--- config.mk ---
export PLATFORM = asap7
export DESIGN_NAME = audio_voice_scheduler
export DESIGN_NICKNAME = d
export VERILOG_FILES = /design/src/rtl/audio_voice_scheduler.sv
export SDC_FILE = /design/constraint.sdc
export NUM_CORES = 1
export LEC_CHECK = 0
export BUFFER_PORTS_ARGS = -buffer_cell BUFx2_ASAP7_75t_R
export CAP_MARGIN = 20
export CORE_MARGIN = 1
export CORE_UTILIZATION = 43
export CORNER = BC
export CTS_BUF_LIST = BUFx8_ASAP7_75t_R
export DETAILED_ROUTE_END_ITERATION = 6
export GPL_TIMING_DRIVEN = 0
export PLACE_DENSITY = 0.7
export SKIP_CTS_REPAIR_TIMING = 1
export SYNTH_ARGS = -nofsm -noshare
export SYNTH_HDL_FRONTEND = slang
export SYNTH_SLANG_ARGS = --single-unit
--- constraint.sdc ---
# times in ps, capacitances in fF
create_clock -name CLOCK_50 -period 380 [get_ports CLOCK_50]
set_input_delay 19 -clock CLOCK_50 [delete_from_list [all_inputs] [get_ports CLOCK_50]]
set_output_delay 19 -clock CLOCK_50 [all_outputs]
set_load 1 [all_outputs]
--- src/rtl/audio_voice_scheduler.sv ---
// -----------------------------------------------------------------------------
// audio_voice_scheduler
//   Shares the single square-wave audio voice between NUM_REQ requesters.
//   Request pulses are latched as pending bits. The lowest pending index is
//   granted and its tone plays for the requested number of cycles. A silence
//   gap follows each completed note. A higher-priority request arriving during
//   a note abandons that note and takes the voice immediately.
//
// Ports
//   CLOCK_50          : system clock
//   reset             : synchronous, active-high
//   req               : per-requester 1-cycle request pulse (index 0 = highest)
//   req_half_period   : per-requester tone half period, slice i = [19i+18:19i]
//   req_duration      : per-requester note length in cycles, DUR_W bits each
//   audio_out_allowed : controller FIFO has space
//   left/right_audio_out : registered sample (+AMPLITUDE / -AMPLITUDE / 0)
//   write_audio_out   : sample write strobe
//   active_id         : granted requester, valid while busy
//   busy              : high in LOAD and PLAY
//   done              : 1-cycle pulse when a note completes normally
//
//   state | meaning
//   ------+-----------------------------------------------------------
//   IDLE  | voice free, waiting for any pending request
//   LOAD  | one cycle: grant lowest pending index, latch its parameters
//   PLAY  | tone output, duration counting down, preemption possible
//   GAP   | silence for GAP_CYCLES after a completed note
// -----------------------------------------------------------------------------
module audio_voice_scheduler #(
  parameter int          NUM_REQ    = 4,
  parameter logic [31:0] AMPLITUDE  = 32'd10000000,
  parameter int          DUR_W      = 26,
  parameter int          GAP_CYCLES = 500000,
  localparam int         ID_W       = (NUM_REQ > 1) ? $clog2(NUM_REQ) : 1
) (
  input  logic                     CLOCK_50,
  input  logic                     reset,
  input  logic [NUM_REQ-1:0]       req,
  input  logic [NUM_REQ*19-1:0]    req_half_period,
  input  logic [NUM_REQ*DUR_W-1:0] req_duration,
  input  logic                     audio_out_allowed,
  output logic [31:0]              left_audio_out,
  output logic [31:0]              right_audio_out,
  output logic                     write_audio_out,
  output logic [ID_W-1:0]          active_id,
  output logic                     busy,
  output logic [NUM_REQ-1:0]       done
);

  localparam int              GAP_W    = (GAP_CYCLES > 1) ? $clog2(GAP_CYCLES) : 1;
  localparam logic [GAP_W-1:0] GAP_LOAD = GAP_W'(GAP_CYCLES - 1);

  typedef enum logic [1:0] {S_IDLE, S_LOAD, S_PLAY, S_GAP} state_t;

  state_t             r_state;
  logic [NUM_REQ-1:0] r_pending;
  logic [ID_W-1:0]    r_active_id;
  logic [18:0]        r_half_period;
  logic [18:0]        r_hp_cnt;
  logic [DUR_W-1:0]   r_dur_cnt;
  logic               r_phase;
  logic [GAP_W-1:0]   r_gap_cnt;
  logic [31:0]        r_sample;

  state_t             w_state_nxt;
  logic [NUM_REQ-1:0] w_pending_nxt;
  logic [ID_W-1:0]    w_active_nxt;
  logic [18:0]        w_hp_per_nxt;
  logic [18:0]        w_hp_cnt_nxt;
  logic [DUR_W-1:0]   w_dur_nxt;
  logic               w_phase_nxt;
  logic [GAP_W-1:0]   w_gap_nxt;
  logic [NUM_REQ-1:0] w_done;
  logic [31:0]        w_sample_nxt;

  logic [ID_W-1:0]    w_grant;
  logic [18:0]        w_grant_hp;
  logic [DUR_W-1:0]   w_grant_dur;
  logic               w_preempt;

  // Lowest pending index wins; scanning downward lets the last hit be the lowest.
  always_comb begin
    w_grant     = '0;
    w_grant_hp  = '0;
    w_grant_dur = '0;
    for (int i = NUM_REQ - 1; i >= 0; i--) begin
      if (r_pending[i]) begin
        w_grant     = ID_W'(i);
        w_grant_hp  = req_half_period[19*i +: 19];
        w_grant_dur = req_duration[DUR_W*i +: DUR_W];
      end
    end
  end

  always_comb begin
    w_preempt = 1'b0;
    for (int i = 0; i < NUM_REQ; i++) begin
      if (r_pending[i] && (ID_W'(i) < r_active_id)) w_preempt = 1'b1;
    end
  end

  always_ff @(posedge CLOCK_50) begin
    if (reset) begin
      r_state       <= S_IDLE;
      r_pending     <= '0;
      r_active_id   <= '0;
      r_half_period <= '0;
      r_hp_cnt      <= '0;
      r_dur_cnt     <= '0;
      r_phase       <= 1'b1;
      r_gap_cnt     <= '0;
      r_sample      <= '0;
    end else begin
      r_state       <= w_state_nxt;
      r_pending     <= w_pending_nxt;
      r_active_id   <= w_active_nxt;
      r_half_period <= w_hp_per_nxt;
      r_hp_cnt      <= w_hp_cnt_nxt;
      r_dur_cnt     <= w_dur_nxt;
      r_phase       <= w_phase_nxt;
      r_gap_cnt     <= w_gap_nxt;
      r_sample      <= w_sample_nxt;
    end
  end

  always_comb begin
    w_state_nxt   = r_state;
    w_pending_nxt = r_pending | req;
    w_active_nxt  = r_active_id;
    w_hp_per_nxt  = r_half_period;
    w_hp_cnt_nxt  = r_hp_cnt;
    w_dur_nxt     = r_dur_cnt;
    w_phase_nxt   = r_phase;
    w_gap_nxt     = r_gap_cnt;
    w_done        = '0;

    case (r_state)
      S_IDLE: begin
        if (|r_pending) w_state_nxt = S_LOAD;
      end

      S_LOAD: begin
        w_active_nxt           = w_grant;
        w_pending_nxt[w_grant] = 1'b0;
        w_hp_per_nxt           = w_grant_hp;
        w_hp_cnt_nxt           = '0;
        w_phase_nxt            = 1'b1;
        w_dur_nxt              = w_grant_dur;
        if (w_grant_dur == '0) begin
          w_done[w_grant] = 1'b1;
          w_state_nxt     = S_GAP;
          w_gap_nxt       = GAP_LOAD;
        end else begin
          w_state_nxt = S_PLAY;
        end
      end

      S_PLAY: begin
        if (r_hp_cnt == r_half_period) begin
          w_hp_cnt_nxt = '0;
          w_phase_nxt  = ~r_phase;
        end else begin
          w_hp_cnt_nxt = r_hp_cnt + 19'd1;
        end
        if (r_dur_cnt > DUR_W'(1)) w_dur_nxt = r_dur_cnt - DUR_W'(1);
        // A note on its final cycle completes even if a preemptor is waiting.
        if (r_dur_cnt == DUR_W'(1)) begin
          w_done[r_active_id] = 1'b1;
          w_state_nxt         = S_GAP;
          w_gap_nxt           = GAP_LOAD;
        end else if (w_preempt) begin
          w_pending_nxt[r_active_id] = 1'b0;
          w_state_nxt                = S_LOAD;
        end
      end

      S_GAP: begin
        if (r_gap_cnt == '0) w_state_nxt = S_IDLE;
        else                 w_gap_nxt   = r_gap_cnt - GAP_W'(1);
      end

      default: w_state_nxt = S_IDLE;
    endcase
  end

  // The sample register is loaded from next-state values so the sample lines
  // up with the PLAY cycle it belongs to.
  always_comb begin
    w_sample_nxt = '0;
    if (w_state_nxt == S_PLAY && w_hp_per_nxt != '0)
      w_sample_nxt = w_phase_nxt ? AMPLITUDE : -AMPLITUDE;
  end

  assign left_audio_out  = r_sample;
  assign right_audio_out = r_sample;
  assign write_audio_out = audio_out_allowed && !reset;
  assign busy            = (r_state == S_LOAD) || (r_state == S_PLAY);
  assign active_id       = (r_state == S_LOAD) ? w_grant : r_active_id;
  assign done            = w_done & {NUM_REQ{~reset}};

endmodule

==> results of run 1 <==
==> path summary, 6_finish.rpt <==
kind                                           startpoint                         to  slack (ps)
worst min register to register  r_gap_cnt[2]$_SDFFE_PP0P_  r_gap_cnt[2]$_SDFFE_PP0P_          46
worst max-delay path              r_pending[1]$_SDFF_PP0_                    done[3]           6
worst max register to register   r_hp_cnt[1]$_SDFFE_PP0P_  r_hp_cnt[17]$_SDFFE_PP0P_          52
worst min-delay path                                reset      r_state[1]$_SDFF_PP0_         0.4
==> cell usage after synthesis (all sizes together) (16+ instances only) <==
library cell	number	area share
AO222	19	0.031
OR4	26	0.025
OA21	55	0.053
OA211	18	0.020
OR3	23	0.019
AOI21	25	0.027
NAND2	39	0.032
XOR2	20	0.030
INV	60	0.025
AND4	22	0.021
AO21	97	0.080
AND3	54	0.045
DFFHQN	95	0.26
BUF	130	0.090
NOR2	41	0.034
AO221	16	0.022
AO22	21	0.026
AND2	44	0.037
==> cell usage in the layout, fill, tap and decap left out, drive strengths merged, types with 14 or more instances in the layout <==
master	count
AO32	14
OA211	18
OR4	26
AND4	22
AND3	54
OA21	55
OA22	14
AO21	97
NAND2	39
XOR2	20
NOR2	41
TIELO	14
AO222	19
AND2	44
AO22	21
OR3	23
INV	66
BUF	388
DFFHQN	95
AOI21	25
OAI21	14
AO221	16
==> sequential cells by signal, summed over array words and instances, names as in the netlist <==
register and cells:
r_dur_cnt 26, r_gap_cnt 19, r_half_period 19, r_hp_cnt 19, r_pending 4, left_audio_out 3, r_active_id 2, r_state 2
r_phase 1
==> cell families after synthesis <==
logic type	Yosys count	synth area share
AOI/OAI and AO/OA	318	0.348
and+or+nand+nor	279	0.245
buffers and inverters	190	0.115
DFF	95	0.261
xor gates and xnor gates	20	0.0302
other	1	0.000412
==> critical path, cell delays in order (launching register included) <==
cell and delay [ps]:
DFFHQNx1 39, BUFx6f 18, AND2x4 18, AND3x1 17, BUFx3 20, AO22x1 22, AO21x1 21, OR5x1 36
NOR3x1 18, AND3x1 25, BUFx6f 17, AO32x1 19, AND3x1 21, BUFx2 15
==> routing by layer <==
metal  vias up  wire length [um]  track usage  share of wire
M4         169               391       0.0457           0.12
M1        3787                 -            -              -
M5           2               163       0.0399          0.050
M6           0                 0            0              0
M2        5229              1150        0.258           0.35
M7           -                 0            0              0
M3         812              1540        0.241           0.47
==> through the flow <==
stage                     TNS (ps)  setup WS [ps]  instances  area (um2)
final                            0           5.97       1294         130
after detailed placement         0           38.8       1274         128
after global routing        -0.347         -0.347       1294         130
after floorplan                  0           66.0        916         107
after CTS                    -27.5          -9.65       1289         130
after global placement           0           38.6       1274         128
==> cell type report <==
type / count / area [um2]
fill: 1355 / 111
multi-input combinational: 617 / 66.2
sequential: 95 / 27.7
timing repair buffer: 249 / 18.2
buffer: 130 / 9.72
tap: 114 / 3.32
inverter: 60 / 2.64
clock buffer: 9 / 1.57
tie: 14 / 0.612
clock inverter: 6 / 0.467
==> power by group through the flow <==
| stage | clock network, mW | logic, mW | registers, mW |
|---|---|---|---|
| 2_1_floorplan | 0 | 1.08 | 0.623 |
| 3_3_place_gp | 0 | 1.28 | 0.637 |
| 3_5_place_dp | 0 | 1.29 | 0.637 |
| 4_1_cts | 0.260 | 1.29 | 0.624 |
| 5_1_grt | 0.269 | 1.35 | 0.630 |
| 6_report | 0.260 | 1.31 | 0.625 |
==> results.cfg, run 1 <==
[pwr]
power_mw = 2.19
clkPwrFrac = 0.119
p_sw_mw = 0.893
ir_worst_vdd_mv = 5.44
p_int_mw = 1.30
power_density_nw_per_um2 = 16800
p_leak_nw = 83.1
share_seq_of_total_power = 0.285
swShare = 0.407
pwr-share-comb = 0.596

[drt]
via_count = 9999
avgRoutedWirePerCell_um = 2.51
drc_errors = 0
drt-pass1-iter-count = 4
vias_per_cell = 7.73
ant_nets = 0
drt-total-wl_um = 3240
drtIter0Drc = 249

[die]
core_area_um2 = 241
dieArea_um2 = 314
die_h_um = 17.7
initial_core_util = 0.440
die_w_um = 17.7
ios = 259
row_count = 57

[cells_and_area]
synthToLayoutAreaGrowth_pct = 22.9
n_antenna_cell = 0
drive_gt1_frac = 0.491
nNetsFinal = 1363
final_util = 0.541

[synthesis]
yosysSeqAreaShare = 0.261
avgSynthCellArea_um2 = 0.118
synth_cell_types = 36
synth_warnings = 1
synth-main-ff-cell = DFFHQNx1
netlist_area_um2 = 106
async_flop_share = 0
synthCells = 903
ys_ff_latch = 95

[critical_path]
critical_path_class = flip-flop to primary output
critPathMaxFanout = 10
rr_worst_depth = 9
cp-end-kind = primary output
arrival_ps = 355
crit_required_ps = 361
crit_path_start_kind = flip-flop

[global_route]
overflow = 0
track_usage = 0.120
grt_max_degree = 35
grt_pass1_wl_um = 4780
grt_pass1_vias = 8926

[clock_network]
numCtsBuffers = 9
clock-sinks = 95
cts_tree = done
path_clk_slew_ps = 15
cts-root-buf = BUFx8
clockBufferDepth = 2
clk_latency_ps = 44
cts_max_level = 3

[timing]
whs_ps = 0.427
slew_violations = 0
min_period_ps = 374
max_freq_mhz = 2670
setup_viol = 0
fin_crit_sh = 0.984
slew_headroom = 0.570
hold_viol_final = 0
max_slew.worst_pin.slew_ps = 137
finalClockSkew_ps = 3.81

[placement]
hpwl_um = 2570
port_buffers = 244
gp_congestion = 0.594

[outcome]
status = finished clean

[job]
max_cap_violations = 0

[worst_hold_path]
hold_depth = 3
hold_path.class = input port to flip-flop
No activity file was read; power rests on OpenSTA's default activity.
==> inputs of run 2 (changes only) <==
==> constraint.sdc (replaced) <==
# times in ps, capacitances in fF
create_clock -name CLOCK_50 -period 410 [get_ports CLOCK_50]
set_input_delay 20.5 -clock CLOCK_50 [delete_from_list [all_inputs] [get_ports CLOCK_50]]
set_output_delay 20.5 -clock CLOCK_50 [all_outputs]
set_load 1 [all_outputs]
==> run 2 against run 1 <==
- first-iteration DRC count is 24% lower
- via count is 0.24% lower
- utilization is 0.21 points lower
- worst hold slack better by 1.7 ps
==> results.cfg, run 2 (synthesis gave the netlist of run 1 again) <==
[critical_path]
crit_required_ps = 390
cp-end-kind = primary output
critical_path_buf_inv_count = 5
crit_chain = BUFx4f -> INVx1 -> BUFx2 -> AO21x1 -> OA22x2 -> AO21x1 -> OR5x1 -> NOR3x1 -> AND3x1 -> BUFx2 -> AO32x1 -> AND3x1 -> BUFx2
critPathMaxFanout = 10
arrival_ps = 374
path_delay_family = buffers and inverters
crit_path_start_kind = flip-flop
cp_slowest_stage_delay_ps = 39
cpMostUsedCell = BUFx2
critical_path_class = flip-flop to primary output
cpMaxStageDelayCell = DFFHQNx1

[global_route]
track_usage = 0.120
grt_pass1_wl_um = 4780
grt-busiest-layer = M2
grt_max_degree = 35
grt_pass1_vias = 8926
use_m2 = 0.258
grtUsagem3 = 0.241
overflow = 0
use_m4 = 0.0457

[timing]
fin_crit_sh = 0.963
hold_viol_final = 0
grt_setup_unrepaired = no
finalClockSkew_ps = 3.92
min_period_ps = 395
max_freq_mhz = 2530
setup_viol = 0
slew_headroom = 0.569
slew_violations = 0
whs_ps = 2.16
max_slew.worst_pin.slew_ps = 138
tns_ps = 0

[drt]
wl_m4_um = 380
ant_nets = 0
dr_wl_m3_um = 1550
drt-pass1-iter-count = 4
vias_per_cell = 7.73
drt-total-wl_um = 3240
avgRoutedWirePerCell_um = 2.51
drtIter0Drc = 190
drt-m2-wl_um = 1140
drc_errors = 0
via_count = 9975

[die]
die_w_um = 17.7
initial_core_util = 0.440
row_count = 57
core_area_um2 = 241
die_h_um = 17.7
ios = 259
dieArea_um2 = 314

[placement]
gp_congestion = 0.594
place_area_um2 = 128
port_buffers = 244
hpwl_um = 2570

[clock_network]
path_clk_slew_ps = 14
clk_latency_ps = 44
cts-root-buf = BUFx8
cts_tree = done
clockBufferDepth = 2
clock-sinks = 95
cts_max_level = 3
numCtsBuffers = 9

[job]
max_cap_violations = 0

[cells_and_area]
synthToLayoutAreaGrowth_pct = 22.4
layout_commonest_cell = BUFx2
n_antenna_cell = 0
nNetsFinal = 1359
drive_gt1_frac = 0.487
regArea_um2 = 27.7
fill_cells = 1356
layout_common_cells = BUFx2 (373), AO21x1 (97), DFFHQNx1 (95)
fin_area_um2 = 130
multi_input_area_um2 = 66.2
regMostFlops = r_dur_cnt
largest_register_ffs = 26

[worst_hold_path]
hold_path.class = input port to flip-flop

[pwr]
p_leak_nw = 82.5
ir_worst_vdd_mv = 5.03
power_density_nw_per_um2 = 15600

[outcome]
status = finished clean
[run 2: path summary, 6_finish.rpt]
check,startpoint,to,slack (ps),cells after the start
worst max-delay path,r_pending[1]$_SDFF_PP0_,done[3],15,13
worst min-delay path,reset,r_state[1]$_SDFF_PP0_,2,3
worst max register to register,r_pending[1]$_SDFF_PP0_,r_gap_cnt[9]$_SDFFE_PP0P_,70,12
worst min register to register,r_gap_cnt[2]$_SDFFE_PP0P_,r_gap_cnt[2]$_SDFFE_PP0P_,46,1
[run 2: final cells by class]
class                   instances  area share
repair buffers                245       0.137
clock buffers                   9      0.0121
tie cells                      14     0.00471
well taps                     114      0.0256
clock inverters                 6     0.00359
multi-input cells             617       0.509
plain buffers                 130      0.0738
inverters                      60      0.0202
flip-flops and latches         95       0.213
[run 2: worst register-to-register path, delay by kind of cell, from the launching register on]
family          cells  stage delay [ps]
simple gates        4              111
flops               1               39
buf+inv             4               97
compound gates      4               92
[run 2: power breakdown]
group | leakage [nW] | internal [mW] | switching [mW]
Clock | 1.70 | 0.108 | 0.133
Combinational | 65.3 | 0.597 | 0.610
Sequential | 15.5 | 0.495 | 0.0837
[run 2: metrics by stage]
stage / worst slack (ps) / power [mW] / utilization / cells
after global routing: 4.35 / 2.08 / 0.539 / 1290
after global placement: 67.1 / 1.78 / 0.530 / 1274
after floorplan: 96.0 / 1.58 / - / 916
final: 15.2 / 2.03 / 0.539 / 1290
after CTS: 18.8 / 2.02 / 0.539 / 1289
after detailed placement: 67.3 / 1.78 / 0.530 / 1274
[run 2: layer usage]
metal,part of all wire,up-vias
M1,-,3779
M4,0.12,166
M6,0,0
M3,0.48,755
M7,0,-
M2,0.35,5273
M5,0.049,2
==> inputs of run 3 (changes only) <==
--- a/config.mk
+++ b/config.mk
@@ -8,12 +8,11 @@
 export BUFFER_PORTS_ARGS = -buffer_cell BUFx2_ASAP7_75t_R
 export CAP_MARGIN = 20
 export CORE_MARGIN = 1
-export CORE_UTILIZATION = 43
+export CORE_UTILIZATION = 30
 export CORNER = BC
 export CTS_BUF_LIST = BUFx8_ASAP7_75t_R
 export DETAILED_ROUTE_END_ITERATION = 6
 export GPL_TIMING_DRIVEN = 0
-export PLACE_DENSITY = 0.7
 export SKIP_CTS_REPAIR_TIMING = 1
 export SYNTH_ARGS = -nofsm -noshare
 export SYNTH_HDL_FRONTEND = slang
==> constraint.sdc (replaced) <==
# times in ps, capacitances in fF
create_clock -name CLOCK_50 -period 420 [get_ports CLOCK_50]
set_input_delay 21 -clock CLOCK_50 [delete_from_list [all_inputs] [get_ports CLOCK_50]]
set_output_delay 21 -clock CLOCK_50 [all_outputs]
set_load 1 [all_outputs]
==> run 3 against run 2 <==
- worst hold slack got worse by 0.13 ps
- global-route usage down 2.6 points
- design area rose by 0.74%
- clock power is 5% higher
- register-to-register slack improved by 7 ps
- clock skew increased by 0.48 ps
==> results.cfg, run 3 (synthesis gave the netlist of run 1 again) <==
[drt]
wl_m4_um = 425
drc_errors = 0
drt-total-wl_um = 3470
dr_wl_m3_um = 1620
avgRoutedWirePerCell_um = 2.63
drtIter0Drc = 253
ant_nets = 0
drt-pass1-iter-count = 4
drt-m2-wl_um = 1280
vias_per_cell = 7.52
via_count = 9892

[global_route]
grt_pass1_wl_um = 5070
grt_max_degree = 35
track_usage = 0.0939
overflow = 0
grt_pass1_vias = 9128

[clock_network]
clock-sinks = 95
path_clk_slew_ps = 16
clk_latency_ps = 45
cts-root-buf = BUFx8
cts_tree = done
numCtsBuffers = 9
clockBufferDepth = 2
cts_max_level = 3

[die]
core_area_um2 = 349
dieArea_um2 = 433
die_w_um = 20.8
row_count = 69
initial_core_util = 0.304
die_h_um = 20.8
ios = 259

[worst_hold_path]
hold_path.class = input port to flip-flop

[timing]
tns_ps = 0
grt_setup_unrepaired = no
slew_headroom = 0.573
setup_viol = 0
finalClockSkew_ps = 4.40
fin_crit_sh = 0.954
hold_viol_final = 0
max_slew.worst_pin.slew_ps = 137
min_period_ps = 401
slew_violations = 0
timing.final.ws_setup_ps = 19.2
max_freq_mhz = 2500

[critical_path]
cp_slowest_stage_delay_ps = 37
crit_chain = BUFx4f -> AND2x4 -> AND3x1 -> BUFx2 -> AO32x1 -> OR5x1 -> OR4x1 -> INVx1 -> AND3x1 -> BUFx2 -> AO32x1 -> AND3x1 -> BUFx2
cp-end-kind = primary output
critical_path_class = flip-flop to primary output
crit_path_start_kind = flip-flop
cpMaxStageDelayCell = DFFHQNx1
crit_required_ps = 399
arrival_ps = 380
critPathMaxFanout = 10

[cells_and_area]
final_util = 0.375
layout_commonest_cell = BUFx2
regMostFlops = r_dur_cnt
nNetsFinal = 1359
largest_register_ffs = 26
drive_gt1_frac = 0.488
n_antenna_cell = 0
layout_common_cells = BUFx2 (373), AO21x1 (97), DFFHQNx1 (95)
synthToLayoutAreaGrowth_pct = 23.3

[pwr]
p_leak_nw = 82.8
ir_worst_vdd_mv = 3.78
power_density_nw_per_um2 = 15300

[placement]
gp_congestion = 0.613
port_buffers = 244
pre_cts_slack_ps = 71.2
hpwl_um = 2790

[job]
max_cap_violations = 0

[outcome]
status = finished clean
[run 3: changes by cell type in the layout (fill, tap and decap cells not counted)]
cell,delta
BUFx8,+1
INVx2,-1
INVx3,-1
INVx4,+1
INVx5,-1
INVx6,+2
[run 3: cell type report]
class                      instances  area, um2
fill                            1752        218
multi-input combinational        617       66.2
sequential                        95       27.7
timing repair buffer             245       17.9
buffer                           130       9.59
tap                              138       4.02
inverter                          60       2.62
clock buffer                      10       1.75
tie                               14      0.612
clock inverter                     6      0.554
[run 3: path summary, 6_finish.rpt]
| kind | start | to | slack [ps] | cells past startpoint |
|---|---|---|---|---|
| setup / recovery | r_pending[1]$_SDFF_PP0_ | done[2] | 19 | 13 |
| hold / removal | reset | r_state[1]$_SDFF_PP0_ | 2 | 3 |
| setup reg to reg | r_pending[1]$_SDFF_PP0_ | r_gap_cnt[9]$_SDFFE_PP0P_ | 77 | 12 |
| hold reg to reg | r_gap_cnt[2]$_SDFFE_PP0P_ | r_gap_cnt[2]$_SDFFE_PP0P_ | 46 | 1 |
[run 3: metal layers]
layer | share of wire | vias up | GRT usage
M2 | 0.37 | 5202 | 0.205
M1 | - | 3780 | -
M6 | 0 | 0 | 0
M4 | 0.12 | 148 | 0.0403
M3 | 0.47 | 762 | 0.187
M7 | 0 | - | 0
M5 | 0.041 | 0 | 0.0243
[run 3: through the flow]
stage | hold WS (ps) | instance area [um2] | total power, mW | instances
4_1_cts | -0.429 | 131 | 2.00 | 1314
2_1_floorplan | 26.6 | 107 | 1.54 | 916
5_1_grt | 0.874 | 131 | 2.06 | 1315
6_report | 2.03 | 131 | 2.00 | 1315
3_3_place_gp | 45.1 | 129 | 1.75 | 1298
3_5_place_dp | 45.1 | 129 | 1.75 | 1298
[run 3: worst max-delay path: cells and delay by family (launching register included)]
family	cells	cell delay, ps
AOI/OAI and AO/OA	2	50
buffers and inverters	5	94
DFF	1	37
and+or+nand+nor	6	148
[run 3: power by group]
group	switching, mW	leakage (nW)	internal, mW
Clock	0.136	1.95	0.118
Sequential	0.0810	15.5	0.483
Combinational	0.601	65.3	0.583
